`src/rtl/panda_pkg.sv`:
```
// Shared types for the panda divide unit: operation encoding, sequencer states
// and small decode helpers used by the control logic.
package panda_pkg;

    typedef enum logic [1:0] {
        DIV  = 2'b00,
        DIVU = 2'b01,
        REM  = 2'b10,
        REMU = 2'b11
    } div_op_e;

    typedef enum logic [2:0] {
        IDLE   = 3'd0,
        ABS_A  = 3'd1,
        ABS_B  = 3'd2,
        DIVIDE = 3'd3,
        FIXUP  = 3'd4,
        DONE   = 3'd5
    } div_state_e;

    function automatic logic op_is_signed(input div_op_e op);
        return (op == DIV) || (op == REM);
    endfunction

    function automatic logic op_is_rem(input div_op_e op);
        return (op == REM) || (op == REMU);
    endfunction

endpackage

```
`src/rtl/panda_adder.sv`:
```
// Shared add/subtract datapath: sum_o = a_i + b_i, or a_i - b_i when subtract_i
// is set (two's complement, carry-in supplies the +1).
module panda_adder #(
    parameter int Width = 33
) (
    input  logic [Width-1:0] a_i,
    input  logic [Width-1:0] b_i,
    input  logic             subtract_i,
    output logic [Width-1:0] sum_o
);

    logic [Width-1:0] b_eff;

    assign b_eff = subtract_i ? ~b_i : b_i;
    assign sum_o = a_i + b_eff + {{(Width-1){1'b0}}, subtract_i};

endmodule

```
`src/rtl/panda_divider.sv`:
```
// Iterative restoring divider (DIV/DIVU/REM/REMU) sequencing one shared adder.
// Define PANDA_DIV_FLUSH_EN to add the flush_i abort input.
module panda_divider
    import panda_pkg::*;
#(
    parameter int Width = 32
) (
    input  logic             clk_i,
    input  logic             rst_i,
`ifdef PANDA_DIV_FLUSH_EN
    input  logic             flush_i,
`endif
    input  logic             valid_i,
    output logic             ready_o,
    input  logic [Width-1:0] operand_a_i,
    input  logic [Width-1:0] operand_b_i,
    input  logic [1:0]       op_i,
    output logic             valid_o,
    input  logic             ready_i,
    output logic [Width-1:0] result_o
);

    localparam int CntW = $clog2(Width);

    div_state_e       state_q;
    div_op_e          op_q;
    div_op_e          op_in;
    logic             sign_a_q, sign_b_q;
    logic [Width-1:0] q_q, r_q, b_q, result_q;
    logic [CntW-1:0]  cnt_q;
    logic             valid_q;
    logic             flush;

    logic [Width:0]   adder_a, adder_b, adder_sum;
    logic             adder_sub;
    logic [Width-1:0] fix_val;
    logic             fix_neg;
    logic             in_signed, in_rem, b_zero, overflow;

`ifdef PANDA_DIV_FLUSH_EN
    assign flush = flush_i;
`else
    assign flush = 1'b0;
`endif

    assign op_in     = div_op_e'(op_i);
    assign in_signed = op_is_signed(op_in);
    assign in_rem    = op_is_rem(op_in);
    assign b_zero    = (operand_b_i == '0);
    assign overflow  = in_signed && (operand_a_i == {1'b1, {(Width-1){1'b0}}})
                       && (operand_b_i == '1);

    assign fix_val = op_is_rem(op_q) ? r_q : q_q;
    assign fix_neg = op_is_signed(op_q) &&
                     (op_is_rem(op_q) ? sign_a_q : (sign_a_q ^ sign_b_q));

    // Every negation is 0 - x; the divide step is the trial subtraction.
    always_comb begin
        adder_a   = '0;
        adder_b   = '0;
        adder_sub = 1'b0;
        case (state_q)
            ABS_A: begin
                adder_b   = {1'b0, q_q};
                adder_sub = 1'b1;
            end
            ABS_B: begin
                adder_b   = {1'b0, b_q};
                adder_sub = 1'b1;
            end
            DIVIDE: begin
                adder_a   = {r_q, q_q[Width-1]};
                adder_b   = {1'b0, b_q};
                adder_sub = 1'b1;
            end
            FIXUP: begin
                adder_b   = {1'b0, fix_val};
                adder_sub = 1'b1;
            end
            default: ;
        endcase
    end

    panda_adder #(.Width(Width + 1)) u_adder (
        .a_i        (adder_a),
        .b_i        (adder_b),
        .subtract_i (adder_sub),
        .sum_o      (adder_sum)
    );

    always_ff @(posedge clk_i or posedge rst_i) begin
        if (rst_i) begin
            state_q  <= IDLE;
            op_q     <= DIV;
            sign_a_q <= 1'b0;
            sign_b_q <= 1'b0;
            q_q      <= '0;
            r_q      <= '0;
            b_q      <= '0;
            result_q <= '0;
            cnt_q    <= '0;
            valid_q  <= 1'b0;
        end else if (flush && (state_q != IDLE)) begin
            state_q <= IDLE;
            valid_q <= 1'b0;
        end else begin
            case (state_q)
                IDLE: begin
                    if (valid_i && !flush) begin
                        op_q     <= op_in;
                        sign_a_q <= in_signed && operand_a_i[Width-1];
                        sign_b_q <= in_signed && operand_b_i[Width-1];
                        q_q      <= operand_a_i;
                        b_q      <= operand_b_i;
                        r_q      <= '0;
                        if (b_zero) begin
                            result_q <= in_rem ? operand_a_i : '1;
                            valid_q  <= 1'b1;
                            state_q  <= DONE;
                        end else if (overflow) begin
                            result_q <= in_rem ? '0 : operand_a_i;
                            valid_q  <= 1'b1;
                            state_q  <= DONE;
                        end else begin
                            state_q <= ABS_A;
                        end
                    end
                end
                ABS_A: begin
                    if (sign_a_q) q_q <= adder_sum[Width-1:0];
                    state_q <= ABS_B;
                end
                ABS_B: begin
                    if (sign_b_q) b_q <= adder_sum[Width-1:0];
                    cnt_q   <= CntW'(Width - 1);
                    state_q <= DIVIDE;
                end
                DIVIDE: begin
                    // A clear borrow bit means the trial subtraction fit.
                    q_q <= {q_q[Width-2:0], ~adder_sum[Width]};
                    r_q <= adder_sum[Width] ? {r_q[Width-2:0], q_q[Width-1]}
                                            : adder_sum[Width-1:0];
                    if (cnt_q == '0) state_q <= FIXUP;
                    else             cnt_q   <= cnt_q - 1'b1;
                end
                FIXUP: begin
                    result_q <= fix_neg ? adder_sum[Width-1:0] : fix_val;
                    valid_q  <= 1'b1;
                    state_q  <= DONE;
                end
                DONE: begin
                    if (ready_i) begin
                        valid_q <= 1'b0;
                        state_q <= IDLE;
                    end
                end
                default: begin
                    valid_q <= 1'b0;
                    state_q <= IDLE;
                end
            endcase
        end
    end

    assign ready_o  = (state_q == IDLE);
    assign valid_o  = valid_q;
    assign result_o = result_q;

endmodule

```
`config.mk`:
```
export PLATFORM = asap7
export DESIGN_NAME = panda_divider
export DESIGN_NICKNAME = d
export VERILOG_FILES = /design/src/rtl/panda_pkg.sv /design/src/rtl/panda_adder.sv /design/src/rtl/panda_divider.sv
export SDC_FILE = /design/constraint.sdc
export NUM_CORES = 1
export LEC_CHECK = 0
export ABC_AREA = 1
export BUFFER_PORTS_ARGS = -buffer_cell BUFx4_ASAP7_75t_R
export CORE_ASPECT_RATIO = 0.5
export CORE_MARGIN = 0.75
export CORE_UTILIZATION = 40
export CORNER = BC
export DETAILED_ROUTE_END_ITERATION = 8
export GPL_TIMING_DRIVEN = 0
export RECOVER_POWER = 50
export SLEW_MARGIN = 20
export SYNTH_ARGS = -nofsm -noshare
export SYNTH_HDL_FRONTEND = slang
export SYNTH_SLANG_ARGS = --single-unit
```
`constraint.sdc`:
```
# times in ps, capacitances in fF
create_clock -name clk_i -period 1178 [get_ports clk_i]
set_input_delay 235.6 -clock clk_i [delete_from_list [all_inputs] [get_ports clk_i]]
set_output_delay 235.6 -clock clk_i [all_outputs]
set_load 1 [all_outputs]
```
# ---- Word level (Yosys, flattened, before mapping)
# Index checks and enable logic that the tools add are counted.
dict set report totals {
  n_memories 0
  wordCells 100
  latch_bits 0
  out_inout_bits 34
  ramBits 0
  input_bits 70
  ff_bits 141
  mem_bits_ro 0
}
dict set report classes {
  n_addsub 3
  div 0
  n_eq_ne 18
  muxes 35
  n_shift 0
  multipliers 0
  bitwise_logic 4
  magnitude_cmp 0
  reduce_logical 30
}
# op n
set ops {}
lappend ops {{$mux 32} 13}
lappend ops {{$pmux 32 s2} 3}
lappend ops {{$pmux 32 s3} 2}
lappend ops {{$mux 33} 2}
lappend ops {{$eq 32x32->1 const B} 2}
lappend ops {{$add 33x1->33} 1}
lappend ops {{$add 33x33->33} 1}
lappend ops {{$not 32->33} 1}
lappend ops {{$logic_not 32->1} 1}
lappend ops {{$pmux 3 s6} 1}
lappend ops {{$mux 3} 5}
lappend ops {{$ne 2x2->1 const B} 6}
lappend ops {{$reduce_and 3->1} 4}
lappend ops {{$pmux 5 s2} 1}
lappend ops {{$eq 2x2->1 const B} 4}
lappend ops {{$reduce_bool 2->1} 4}
lappend ops {{$eq 3x2->1 const B} 2}
lappend ops {{$eq 3x3->1 const B} 2}
lappend ops {{$mux 1} 6}
lappend ops {{$reduce_and 2->1} 3}
lappend ops {{$logic_and 1x1->1} 5}
lappend ops {{$logic_not 5->1} 1}
lappend ops {{$mux 5} 1}
lappend ops {{$sub 5x1->5 const B} 1}
lappend ops {{other kinds (13)} 18}

# ---- Longest topological paths before layout
# Gate-level depths: netlist of run 1.
dict set report logic_depth {
  depth_word 10
  depth_mapped 22
}

# ---- Cells and area by module
# Synthesis of run 1 repeated with hierarchy kept, for this count alone.
dict set report hier_totals {
  cells_unflattened 1983
  area_unflattened_um2 231.735
}
# mod cells_each instances area_per_inst_um2 seq_area_each_um2
set modules_own_cells {}
lappend modules_own_cells {panda_divider 1480 1 175.747 53.450}
lappend modules_own_cells {panda_adder 503 1 55.987 0.000}

# ---- Worst setup path after synthesis of run 1
# OpenSTA, ideal clock, no wires.
dict set report synth_timing {
  kind {input to register}
  startpoint {input operand_b_i[3]}
  endpoint {register result_q[10] (netlist: result_o[10])}
  cell_stages 9
  slack_ps 750.3
  setup_ps 15.4
  arrival_ps 412.4
  path_cell_list {OR4x1 OR4x1 OA21x2 OAI21x1 AND2x2 NAND2x1 BUFx2 BUFx2 AOI22x1}
}
dict set report synth_via {
  elab_chain_len 4
  elab_cells_between_ends 8
  cone_classes {eq/ne (2); mux (3); reduce/logical (3)}
}
# element line
set synth_lines {}
lappend synth_lines {{start: declaration} panda_divider.sv:16} ;# input logic [Width-1:0] operand_b_i,
lappend synth_lines {{$eq 32x32->1 / $logic_not 32->1 (equally long branches)} {panda_divider.sv:51, panda_divider.sv:49}}
lappend synth_lines {{$logic_and 1x1->1 / $mux 32 (equally long branches)} {panda_divider.sv:51, panda_divider.sv:116}}
lappend synth_lines {{$ne 3x1->1 (no source line) / $mux 32 (equally long branches)} -}
lappend synth_lines {{$reduce_and 3->1 (no source line) / $pmux 32 s2 (equally long branches)} -}
lappend synth_lines {{end signal: assignment} panda_divider.sv:117} ;# result_q <= in_rem ? operand_a_i : '1;
lappend synth_lines {{end signal: assignment} panda_divider.sv:121} ;# result_q <= in_rem ? '0 : operand_a_i;
lappend synth_lines {{end signal: assignment} panda_divider.sv:147} ;# result_q <= fix_neg ? adder_sum[Width-1:0] : fix_val;
lappend synth_lines {{end: declaration} panda_divider.sv:29} ;# logic [Width-1:0] q_q, r_q, b_q, result_q;
# Parallel ways exist; a longest one is shown, timed or not. The select of a mux whose other input is x is not followed.
# A chain may end at the register's enable or synchronous reset.

# ---- Worst setup path after layout of run 1
dict set report layout_timing {
  startpoint {register state_q[1]}
  endpoint {register r_q[2]}
}
dict set report layout_via {
  elab_chain_len 9
  elab_cells_between_ends 19
  cone_classes {add/sub (2); eq/ne (5); mux (6); bitwise (1); reduce/logical (5)}
}
# element line
set layout_lines {}
lappend layout_lines {{start: declaration} panda_divider.sv:25} ;# div_state_e state_q;
lappend layout_lines {{start signal: assignment} panda_divider.sv:93} ;# state_q <= IDLE;
lappend layout_lines {{start signal: assignment} panda_divider.sv:104} ;# state_q <= IDLE;
lappend layout_lines {{start signal: assignment} panda_divider.sv:119} ;# state_q <= DONE;
lappend layout_lines {{$eq 3x2->1, on equally long branches} {panda_divider.sv:62, panda_divider.sv:107}}
lappend layout_lines {{$reduce_or 2->1 (no source line)} -}
lappend layout_lines {{$pmux 32 s3} panda_divider.sv:62} ;# case (state_q)
lappend layout_lines {{$not 32->33} panda_adder.sv:14} ;# assign b_eff = subtract_i ? ~b_i : b_i;
lappend layout_lines {{$mux 33} panda_adder.sv:14}
lappend layout_lines {{$add 33x33->33} panda_adder.sv:15} ;# assign sum_o = a_i + b_eff + {{(Width-1){1'b0}}, subtract_i};
lappend layout_lines {{$add 33x1->33} panda_adder.sv:15}
lappend layout_lines {{$mux 32} panda_divider.sv:141} ;# r_q <= adder_sum[Width] ? {r_q[Width-2:0], q_q[Width-1]}
lappend layout_lines {{$pmux 32 s2} panda_divider.sv:107} ;# case (state_q)
lappend layout_lines {{end signal: assignment} panda_divider.sv:141}
lappend layout_lines {{end: declaration} panda_divider.sv:29}
# Parallel ways exist; a longest one is shown, timed or not.

==> results of run 1 <==
worst max-delay path, delay by kind of cell (launching register included):
family | cells | cell delay, ps
AOI/OAI and AO/OA | 7 | 100
adders and majority gates | 1 | 23
buffers and inverters | 8 | 207
DFF | 1 | 38
and+or+nand+nor | 6 | 109
area by class of cell:
class                           instances  share of cell area [%]
Timing Repair Buffer                  106                   4.188
Clock inverter                          9                  0.2675
Tie cell                              141                   2.407
Buffer                                 96                   3.363
Multi-Input combinational cell       1431                   59.43
Inverter                              302                   5.235
Clock buffer                           23                   2.470
Sequential cell                       141                   20.86
Tap cell                              156                   1.775
synth_stat cells, types with 4 or more instances:
cell type | n | share of area, %
XOR2x2 | 32 | 2.2
AOI21x1 | 193 | 9.9
AOI22x1 | 13 | 0.83
OAI21x1 | 267 | 14
BUFx6f | 5 | 0.32
NAND2x1 | 268 | 10
AOI221x1 | 14 | 1.3
AND3x1 | 41 | 1.6
OAI22x1 | 5 | 0.32
BUFx12f | 5 | 0.58
AND2x2 | 62 | 2.4
NOR2x1 | 217 | 8.3
INVx1 | 294 | 5.6
NOR3x1 | 14 | 0.98
AND4x1 | 10 | 0.45
AO21x1 | 95 | 3.6
OR4x1 | 16 | 0.72
AO32x1 | 16 | 0.82
BUFx4f | 9 | 0.46
DFFASRHQNx1 | 141 | 23
OA211x2 | 4 | 0.20
OA21x2 | 71 | 3.2
OR2x2 | 7 | 0.27
NAND2x2 | 10 | 0.64
NAND3x1 | 52 | 3.7
AO22x1 | 4 | 0.23
BUFx3 | 14 | 0.54
BUFx2 | 62 | 2.0
NOR2x2 | 9 | 0.58
registers in the layout, summed over array words and instances (netlist names):
name      count
b_q          32
cnt_q         5
op_q          2
q_q          32
r_q          32
result_o     32
sign_a_q      1
sign_b_q      1
state_q       3
valid_o       1
metal layers:
| layer | global-route usage [%] | vias to the layer above | wire (um) |
|---|---|---|---|
| M1 | - | 6856 | - |
| M2 | 34.33 | 11053 | 2905 |
| M3 | 25.77 | 1553 | 3353 |
| M4 | 5.104 | 177 | 1022 |
| M5 | 1.644 | 2 | 130 |
| M6 | 0 | 0 | 0 |
| M7 | 0 | - | 0 |
cell families after synthesis:
kind of cell,share of synthesized area (%)
AOI/OAI and AO/OA,34.10
xor gates and xnor gates,2.319
adders and majority gates,0.08945
buffers and inverters,9.807
DFF,23.42
other,0.01917
and+or+nand+nor,30.24
stage by stage:
stage	setup slack [ps]	hold slack [ps]	cell area (um2)	utilization, %
6_report	659.1	38.03	256.2	45.35
5_1_grt	641.8	39.35	256.2	45.35
4_1_cts	709.8	38.23	257.4	45.56
3_5_place_dp	698.5	38.01	250.4	44.32
3_3_place_gp	547.4	38.01	249.4	44.14
2_1_floorplan	679.0	36.88	234.3	-
final timing paths:
path                       slack (ps)  cells past startpoint      endpoint
setup reg to reg                  659                     22        r_q[2]
max in group asynchronous         677                      5        r_q[4]
hold reg to reg                    38                      1   result_o[0]
hold / removal                     38                      1   result_o[0]
min in group asynchronous         220                      2  result_o[21]
setup / recovery                  659                     22        r_q[2]
==> run metrics, run 1 <==
drt via density=8.167; row cnt=62; layout cell share with drive strength beyond 1=19.52%; Die ar.=648.8 um2; DRC=0; first-pass GRT wire length=10520 um; CP Class=register to register; most frequent cells in the layout=INVx1 (295), NAND2x1 (269), OAI21x1 (267), NOR2x1 (217), AOI21x1 (193); ANT cells=0; unrepaired setup endpoints after global routing=false; leading cell type in the layout, fill and taps excluded=INVx1; Post-Route Setup TNS=0 ps; Main synth FF type=DFFASRHQNx1; vias in the first global route=16810; Yosys cell types=44; relative slew slack=45.92%; crit-path cells=BUFx2 -> INVx1 -> NAND2x1 -> BUFx2 -> BUFx2 -> NOR2x1 -> AOI21x1 -> AOI21x1 -> INVx1 -> FAx1 -> INVx1 -> OAI21x1 -> OAI21x1 -> NAND2x1 -> AOI21x1 -> OAI21x1 -> NAND3x1 -> NAND2x2 -> INVx3 -> BUFx12f -> NOR2x1 -> OAI21x1; die width=35.28 um; status=finished clean; Max-Cap Viols=0; I/O Pins=104; CTS tree=built; worst-path maximum fanout=10; final hold vios=0; P&R area growth vs syn=12.27%; period utilization=44.05%; sequential element share of the synthesized area=23.42%; Clock Latency Late Sink=65 ps; H-Tree Depth=4; GR Overflow Total=0; Netlist Area Pre-Place=228.2 um2; post-synthesis area per instance=0.1158 um2; CTS root buf=BUFx8; footprint of the multi-input gates=152.3 um2; Worst setup EP type=register; clk slew on worst S/H paths=10 ps; Starting Density=40.39%; Via Count=19641; Seq cells post-synth=141; CP startpoint=state_q[1]; fin nets=2307; fin crit period=518.9 ps; Hold Path Class=register to register; non-filler cells, final=2405; fill count=3218; worst hold start=result_o[0]; CTS resizes=0; pin count of the biggest net entering global routing=47; Final setup viols=0; CP required=1224 ps; ys async rst share=100.0%; GRT Total Usage=13.68%; Detail Route Antenna Nets=0; Synth Warn #=1; chip height=18.39 um; Final HPWL DP=6340 um; delay of the slowest critical-path stage=41 ps; max-slew violations=0; clock skew=8.049 ps; sequential cell area=53.45 um2; DRT Pass-1 Iters=4; placed cells=2373; final WL=7412 um; slowest CP cell=BUFx2; Post-CTS Setup Repair Bufs=0; core area=565.0 um2; routability congestion estimate=0.6588; Max clock buf depth=2; Worst setup SP type=register; Num CTS Buffers=17; iteration-0 DRC count of the detailed router=347; fmax=1927 MHz; Worst EP arrival=565 ps; drt wl/cell=3.082 um; Hold Buf Count CTS=0; reg2reg start=state_q[1]; CP most frequent cell=OAI21x1; Slew @ Worst Pin=173.1 ps; Port Buf Inserts=103; Syn Inst Count=1971; CTS Sinks=141
Power of run 1 is not shown: default switching activity piles up to over one toggle a cycle in this logic, so the estimate is an artifact.
==> run 2: changes to the inputs <==
--- a/config.mk
+++ b/config.mk
@@ -5,7 +5,7 @@
 export SDC_FILE = /design/constraint.sdc
 export NUM_CORES = 1
 export LEC_CHECK = 0
-export ABC_AREA = 1
+export ABC_AREA = 0
 export BUFFER_PORTS_ARGS = -buffer_cell BUFx4_ASAP7_75t_R
 export CORE_ASPECT_RATIO = 0.5
 export CORE_MARGIN = 0.75
==> constraint.sdc (replaced) <==
# times in ps, capacitances in fF
create_clock -name clk_i -period 480 [get_ports clk_i]
set_input_delay 96 -clock clk_i [delete_from_list [all_inputs] [get_ports clk_i]]
set_output_delay 96 -clock clk_i [all_outputs]
set_load 1 [all_outputs]
==> run 2 against run 1 <==
  * Non-clock buffer count is 2 higher
  * Via count is 12% lower
  * Clock skew is 0.90 ps higher
  * Utilization is 1.5 points higher
  * Critical path depth down 6
  * Wire length shrank 10%
  * Maximum frequency grew 9.9%
  * Sequential share of layout area grew 4.7 points
  * Critical endpoint is now r_q[9]
  * Final area fell by 18%
  * Synthesized area fell by 20%
==> run metrics, run 2 <==
ys async rst share=100.0% (unchanged); Final HPWL DP=5463 um (was 6340 um); Hold Path Class=register to register (unchanged); maximum vdd drop=5992 uV; Die ar.=523.6 um2 (was 648.8 um2); slowest CP cell=DFFASRHQNx1 (was BUFx2); routability congestion estimate=0.6620 (was 0.6588); Post-CTS Setup Repair Bufs=0 (unchanged); leading cell type in the layout, fill and taps excluded=AO21x1 (was INVx1); iteration-0 DRC count of the detailed router=682 (was 347); Synth Warn #=1 (unchanged); fin nets=1771 (was 2307); max-slew violations=0 (unchanged); fmax=2119 MHz (was 1927 MHz); relative slew slack=43.52% (was 45.92%); clock skew=8.944 ps (was 8.049 ps); drt via density=9.305 (was 8.167); unrepaired setup endpoints after global routing=false (unchanged); reg2reg start=state_q[0] (was state_q[1]); footprint of the multi-input gates=113.8 um2 (was 152.3 um2); CTS tree=built (unchanged); Reg2Reg Setup Slack=8 ps (was 659 ps); top layer in use=M6; Design Area, Final=209.2 um2 (was 256.2 um2); first-pass GRT wire length=9195 um (was 10520 um); M3 Wirelength=2819 um (was 3353 um); Port Buf Inserts=103 (unchanged); Post-Route Setup TNS=0 ps (unchanged); Setup crit end=r_q[9] (was r_q[2]); period utilization=98.32% (was 44.05%); worst-path maximum fanout=10 (unchanged); DRT M2 WL=2319 um (was 2905 um); setup ws final=8.041 ps (was 659.1 ps); Synth top cells by count=AO21x1 (171), DFFASRHQNx1 (141), INVx1 (133) (was INVx1 (294), NAND2x1 (268), OAI21x1 (267)); CP required=523 ps (was 1224 ps); Synth top area share=29.46% (was 23.42%); layout cell share with drive strength beyond 1=36.72% (was 19.52%); GR Overflow Total=0 (unchanged); CTS root buf=BUFx8 (unchanged); vias in the first global route=14376 (was 16810); DRT Pass-1 Iters=4 (unchanged); core area=446.7 um2 (was 565.0 um2); Via Count=17224 (was 19641); area leader, netlist=DFFASRHQNx1 (unchanged); GRT Total Usage=14.78% (was 13.68%); Hold Buf Count CTS=0 (unchanged); Main synth FF type=DFFASRHQNx1 (unchanged); row cnt=55 (was 62); crit-path cells=BUFx6f -> NOR2x2 -> NAND2x1 -> BUFx2 -> OR2x2 -> NAND2x1 -> FAx1 -> OR4x1 -> AO21x1 -> AO21x1 -> AND3x2 -> OAI21x1 -> XOR2x2 -> BUFx3 -> OR3x1 -> NAND3x1 (was BUFx2 -> INVx1 -> NAND2x1 -> BUFx2 -> BUFx2 -> NOR2x1 -> AOI21x1 -> AOI21x1 -> INVx1 -> FAx1 -> INVx1 -> OAI21x1 -> OAI21x1 -> NAND2x1 -> AOI21x1 -> OAI21x1 -> NAND3x1 -> NAND2x2 -> INVx3 -> BUFx12f -> NOR2x1 -> OAI21x1); Num CTS Buffers=17 (unchanged); top-count cell post-synth=AO21x1 (was INVx1); placed instance area=203.1 um2 (was 250.4 um2); sequential element share of the synthesized area=29.46% (was 23.42%); Slew @ Worst Pin=180.7 ps (was 173.1 ps); top area cells in the synthesized netlist=DFFASRHQNx1 (29%), AO21x1 (8.2%), AND2x2 (5.8%), OA21x2 (5.1%), AO221x1 (4.0%) (was DFFASRHQNx1 (23%), OAI21x1 (14%), NAND2x1 (10%), AOI21x1 (9.9%), NOR2x1 (8.3%)); CTS Sinks=141 (unchanged); delay of the slowest critical-path stage=57 ps (was 41 ps); capturing point of the worst reg2reg path=r_q[9] (was r_q[2]); CTS resizes=0 (unchanged); fin crit period=472.0 ps (was 518.9 ps); P per Cell Area=23800 nW/um2; DRC=0 (unchanged); Starting Density=40.62% (was 40.39%); P&R area growth vs syn=15.32% (was 12.27%); non-filler cells, final=1851 (was 2405); fill count=2336 (was 3218); most frequent cells in the layout=AO21x1 (171), DFFASRHQNx1 (141), TIEHIx1 (141), INVx1 (133), AND2x2 (120) (was INVx1 (295), NAND2x1 (269), OAI21x1 (267), NOR2x1 (217), AOI21x1 (193)); pre-CTS setup slack=31.11 ps (was 698.5 ps); Max clock buf depth=2 (unchanged); cell class contributing the biggest share of worst-path delay=simple AND/OR/NAND/NOR gates (was buffers and inverters); CP Class=register to register (unchanged); Worst EP arrival=515 ps (was 565 ps); fin util=46.85% (was 45.35%); drt wl/cell=3.593 um (was 3.082 um); CP Depth=16 (was 22); placed cells=1819 (was 2373); final hold vios=0 (unchanged); sequential cell area=53.45 um2 (unchanged); Worst setup SP type=register (unchanged); R2R depth=16 (was 22); Worst setup EP type=register (unchanged); post-synthesis area per instance=0.1264 um2 (was 0.1158 um2); CP startpoint=state_q[0] (was state_q[1]); chip height=16.56 um (was 18.39 um); H-Tree Depth=4 (unchanged); Final setup viols=0 (unchanged); status=finished clean (unchanged); Yosys cell types=54 (was 44); die width=31.62 um (was 35.28 um); Max-Cap Viols=0 (unchanged); clk slew on worst S/H paths=11 ps (was 10 ps); I/O Pins=104 (unchanged); Pleak=120.2 nW; ANT cells=0 (unchanged); final WL=6650 um (was 7412 um); Seq cells post-synth=141 (unchanged); Syn Inst Count=1435 (was 1971); Clock Latency Late Sink=64 ps (was 65 ps); Detail Route Antenna Nets=0 (unchanged); pin count of the biggest net entering global routing=47 (unchanged); Netlist Area Pre-Place=181.4 um2 (was 228.2 um2); M4 routed WL=1315 um (was 1022 um); worst path bufs/invs=3 (was 8)
run 2: cell types whose count changed in the layout (fill, tap and decap cells not counted), moves of 45 or more:
cell	previous run	this run
AND2x2	62	120
AO21x1	95	171
AO221x1	0	50
AOI21x1	193	38
NAND2x1	269	64
NOR2x1	217	79
NAND3x1	52	7
OAI21x1	267	21
INVx1	295	133
run 2: layer usage:
metal	up-vias	GRT usage, %
M4	229	7.689
M6	0	0
M1	5589	-
M7	-	0
M2	9441	36.55
M5	10	3.038
M3	1955	25.73
run 2: worst min path at each step:
stage,start,to,slack (ps),depth (start not counted)
after global placement,b_q[26],b_q[26],38,1
after global routing,b_q[26],b_q[26],40,1
after detailed placement,b_q[29],b_q[29],38,1
final,valid_o,valid_o,39,1
after CTS,b_q[29],b_q[29],39,1
after floorplan,b_q[26],b_q[26],36,1
run 2: logic make-up after synthesis:
logic type / count (synthesis) / synth area share [%]
AO/OA/AOI/OAI: 530 / 33.74
XOR/XNOR: 46 / 4.074
adder cells (fa/ha/maj): 8 / 0.6188
buffers and inverters: 234 / 7.779
flip-flops: 141 / 29.46
other: 1 / 0.02411
AND/OR/NAND/NOR: 475 / 24.30
run 2: metrics by stage:
step	power [mW]	hold slack [ps]
2_1_floorplan	3.629	36.49
6_report	4.980	38.73
5_1_grt	5.070	40.04
3_5_place_dp	4.298	38.33
3_3_place_gp	4.280	37.85
4_1_cts	4.899	38.51
run 2: report_power, final:
part           internal [mW]  switching (mW)
clock                  0.376           0.223
sequential             0.768           0.179
combinational           1.51            1.92
total                   2.66            2.32
run 2: final cells by class:
type | instances | area share (%)
plain buffers | 98 | 3.881
clock buffers | 24 | 2.982
clock inverters | 8 | 0.3275
inverters | 136 | 2.864
multi-input cells | 1059 | 54.40
flip-flops and latches | 141 | 25.55
well taps | 138 | 1.923
tie cells | 141 | 2.948
repair buffers | 106 | 5.129
(Power assumes the default switching activity.)
==> run 3: changes to the inputs <==
--- a/config.mk
+++ b/config.mk
@@ -11,6 +11,7 @@
 export CORE_MARGIN = 0.75
 export CORE_UTILIZATION = 40
 export CORNER = BC
+export CTS_BUF_LIST = BUFx4_ASAP7_75t_R BUFx8_ASAP7_75t_R BUFx16f_ASAP7_75t_R
 export DETAILED_ROUTE_END_ITERATION = 8
 export GPL_TIMING_DRIVEN = 0
 export RECOVER_POWER = 50
==> run 3 against run 2 <==
  * Die area stayed put
  * Highest routed layer unchanged
  * Worst hold slack worse by 0.25 ps
  * Critical endpoint unchanged
  * Largest power group unchanged
  * Via count is 0.22% higher
==> run metrics, run 3 (synthesized netlist as in run 2, its figures left out) <==
GRT Total Usage=14.78% (unchanged); worst-path maximum fanout=10 (unchanged); period utilization=98.40% (was 98.32%); DRT Pass-1 Iters=4 (unchanged); Clock Latency Late Sink=64 ps (about the same); Max clock buf depth=2 (unchanged); CTS tree=built (unchanged); sequential cell area=53.45 um2 (unchanged); row cnt=55 (unchanged); Detail Route Antenna Nets=0 (unchanged); fin nets=1771 (unchanged); routability congestion estimate=0.6620 (unchanged); delay of the slowest critical-path stage=57 ps (about the same); Die ar.=523.6 um2 (unchanged); placed cells=1819 (unchanged); fill count=2338 (was 2336); vias in the first global route=14366 (was 14376); reg2reg start=state_q[0] (unchanged); Via Count=17262 (was 17224); Final setup viols=0 (unchanged); Num CTS Buffers=17 (unchanged); Reg2Reg Setup Slack=8 ps (about the same); Post-Route Setup TNS=0 ps (unchanged); crit-path cells=BUFx6f -> NOR2x2 -> NAND2x1 -> BUFx2 -> OR2x2 -> NAND2x1 -> FAx1 -> OR4x1 -> AO21x1 -> AO21x1 -> AND3x2 -> OAI21x1 -> XOR2x2 -> BUFx3 -> OR3x1 -> NAND3x1 (unchanged); fin crit period=472.3 ps (was 472.0 ps); Starting Density=40.62% (unchanged); P per Cell Area=23760 nW/um2 (was 23800 nW/um2); status=finished clean (unchanged); maximum vdd drop=5963 uV (was 5992 uV); Final HPWL DP=5463 um (unchanged); I/O Pins=104 (unchanged); Post-CTS Setup Repair Bufs=0 (unchanged); first-pass GRT wire length=9192 um (was 9195 um); Pleak=120.0 nW (was 120.2 nW); cell class contributing the biggest share of worst-path delay=simple AND/OR/NAND/NOR gates (unchanged); CTS Sinks=141 (unchanged); Hold Buf Count CTS=0 (unchanged); CP Class=register to register (unchanged); clk slew on worst S/H paths=10 ps (was 11 ps); Hold Crit Depth=1 (unchanged); pin count of the biggest net entering global routing=47 (unchanged); iteration-0 DRC count of the detailed router=675 (was 682); top layer in use=M6 (unchanged); clock skew=8.701 ps (was 8.944 ps); die width=31.62 um (unchanged); Hold EP=b_q[29] (was valid_o); Port Buf Inserts=103 (unchanged); H-Tree Depth=4 (unchanged); Max-Cap Viols=0 (unchanged); worst path bufs/invs=3 (unchanged); Worst setup EP type=register (unchanged); max-slew violations=0 (unchanged); worst hold start=b_q[29] (was valid_o); Worst setup SP type=register (unchanged); P&R area growth vs syn=15.20% (was 15.32%); DRC=0 (unchanged); leading cell type in the layout, fill and taps excluded=AO21x1 (unchanged); most frequent cells in the layout=AO21x1 (171), DFFASRHQNx1 (141), TIEHIx1 (141), INVx1 (133), AND2x2 (120) (unchanged); unrepaired setup endpoints after global routing=false (unchanged); GR Overflow Total=0 (unchanged); layout cell share with drive strength beyond 1=36.72% (unchanged); footprint of the multi-input gates=113.8 um2 (unchanged); R2R depth=16 (unchanged); slowest CP cell=DFFASRHQNx1 (unchanged); fmax=2117 MHz (was 2119 MHz); capturing point of the worst reg2reg path=r_q[9] (unchanged); M3 Wirelength=2829 um (was 2819 um); CP required=524 ps (was 523 ps); DRT M2 WL=2383 um (was 2319 um); final WL=6654 um (was 6650 um); relative slew slack=41.56% (was 43.52%); Worst EP arrival=516 ps (was 515 ps); Slew @ Worst Pin=187.0 ps (was 180.7 ps); ANT cells=0 (unchanged); Hold Path Class=register to register (unchanged); core area=446.7 um2 (unchanged); final hold vios=0 (unchanged); CTS root buf=BUFx8 (unchanged); non-filler cells, final=1851 (unchanged); CTS resizes=0 (unchanged); M4 routed WL=1249 um (was 1315 um); chip height=16.56 um (unchanged); drt via density=9.326 (was 9.305); drt wl/cell=3.595 um (was 3.593 um)
[run 3: cell types whose count changed in the layout (fill, tap and decap cells not counted), sizes merged]
cell | previous run | this run
INV | 144 | 146
BUF | 228 | 226
[run 3: layer usage]
metal / vias to the layer above / global-route usage (%)
M4: 246 / 7.645
M3: 1859 / 25.70
M1: 5589 / -
M7: - / 0
M2: 9560 / 36.59
M6: 0 / 0
M5: 8 / 3.084
[run 3: power breakdown]
part | internal, mW | total (mW) | switching, mW | leakage [nW]
clock | 0.358 | 0.578 | 0.221 | 6.40
sequential | 0.768 | 0.947 | 0.179 | 16.4
combinational | 1.51 | 3.44 | 1.93 | 97.1
[run 3: worst max-delay path by stage]
| stage | from | endpoint | slack (ps) | cells after the start |
|---|---|---|---|---|
| final | state_q[0] | r_q[9] | 8 | 16 |
| after global routing | state_q[0] | r_q[9] | 5 | 16 |
| after CTS | state_q[0] | r_q[9] | 25 | 16 |
| after detailed placement | state_q[0] | r_q[9] | 31 | 16 |
| after global placement | rst_i | cnt_q[1] | 5 | 2 |
| after floorplan | op_q[1] | r_q[9] | 102 | 16 |
[run 3: layout make-up]
cell class                      count  area share [%]
Timing Repair Buffer              106           5.134
Inverter                          136           2.867
Multi-Input combinational cell   1059           54.46
Clock buffer                       22           2.818
Tap cell                          138           1.925
Clock inverter                     10          0.3837
Tie cell                          141           2.951
Sequential cell                   141           25.57
Buffer                             98           3.886
[run 3: worst reg2reg max path: cells and delay by family, from the launching register on]
family                     cells  stage delay, ps
xor gates and xnor gates       1              33
adders and majority gates      1              24
buffers and inverters          3              87
AOI/OAI and AO/OA              3              57
DFF                            1              57
and+or+nand+nor                8             200
[run 3: stage by stage]
stage                     utilization, %  hold WS, ps  area [um2]  total power [mW]  setup slack [ps]
final                              46.79        38.48       209.0             4.967             7.677
after global routing               46.79        40.04       209.0             5.052             5.197
after CTS                          46.97        38.51       209.8             4.881             25.33
after detailed placement           45.47        38.33       203.1             4.298             31.11
after global placement             45.25        37.85       202.1             4.280             5.083
after floorplan                        -        36.49       187.6             3.629             101.8
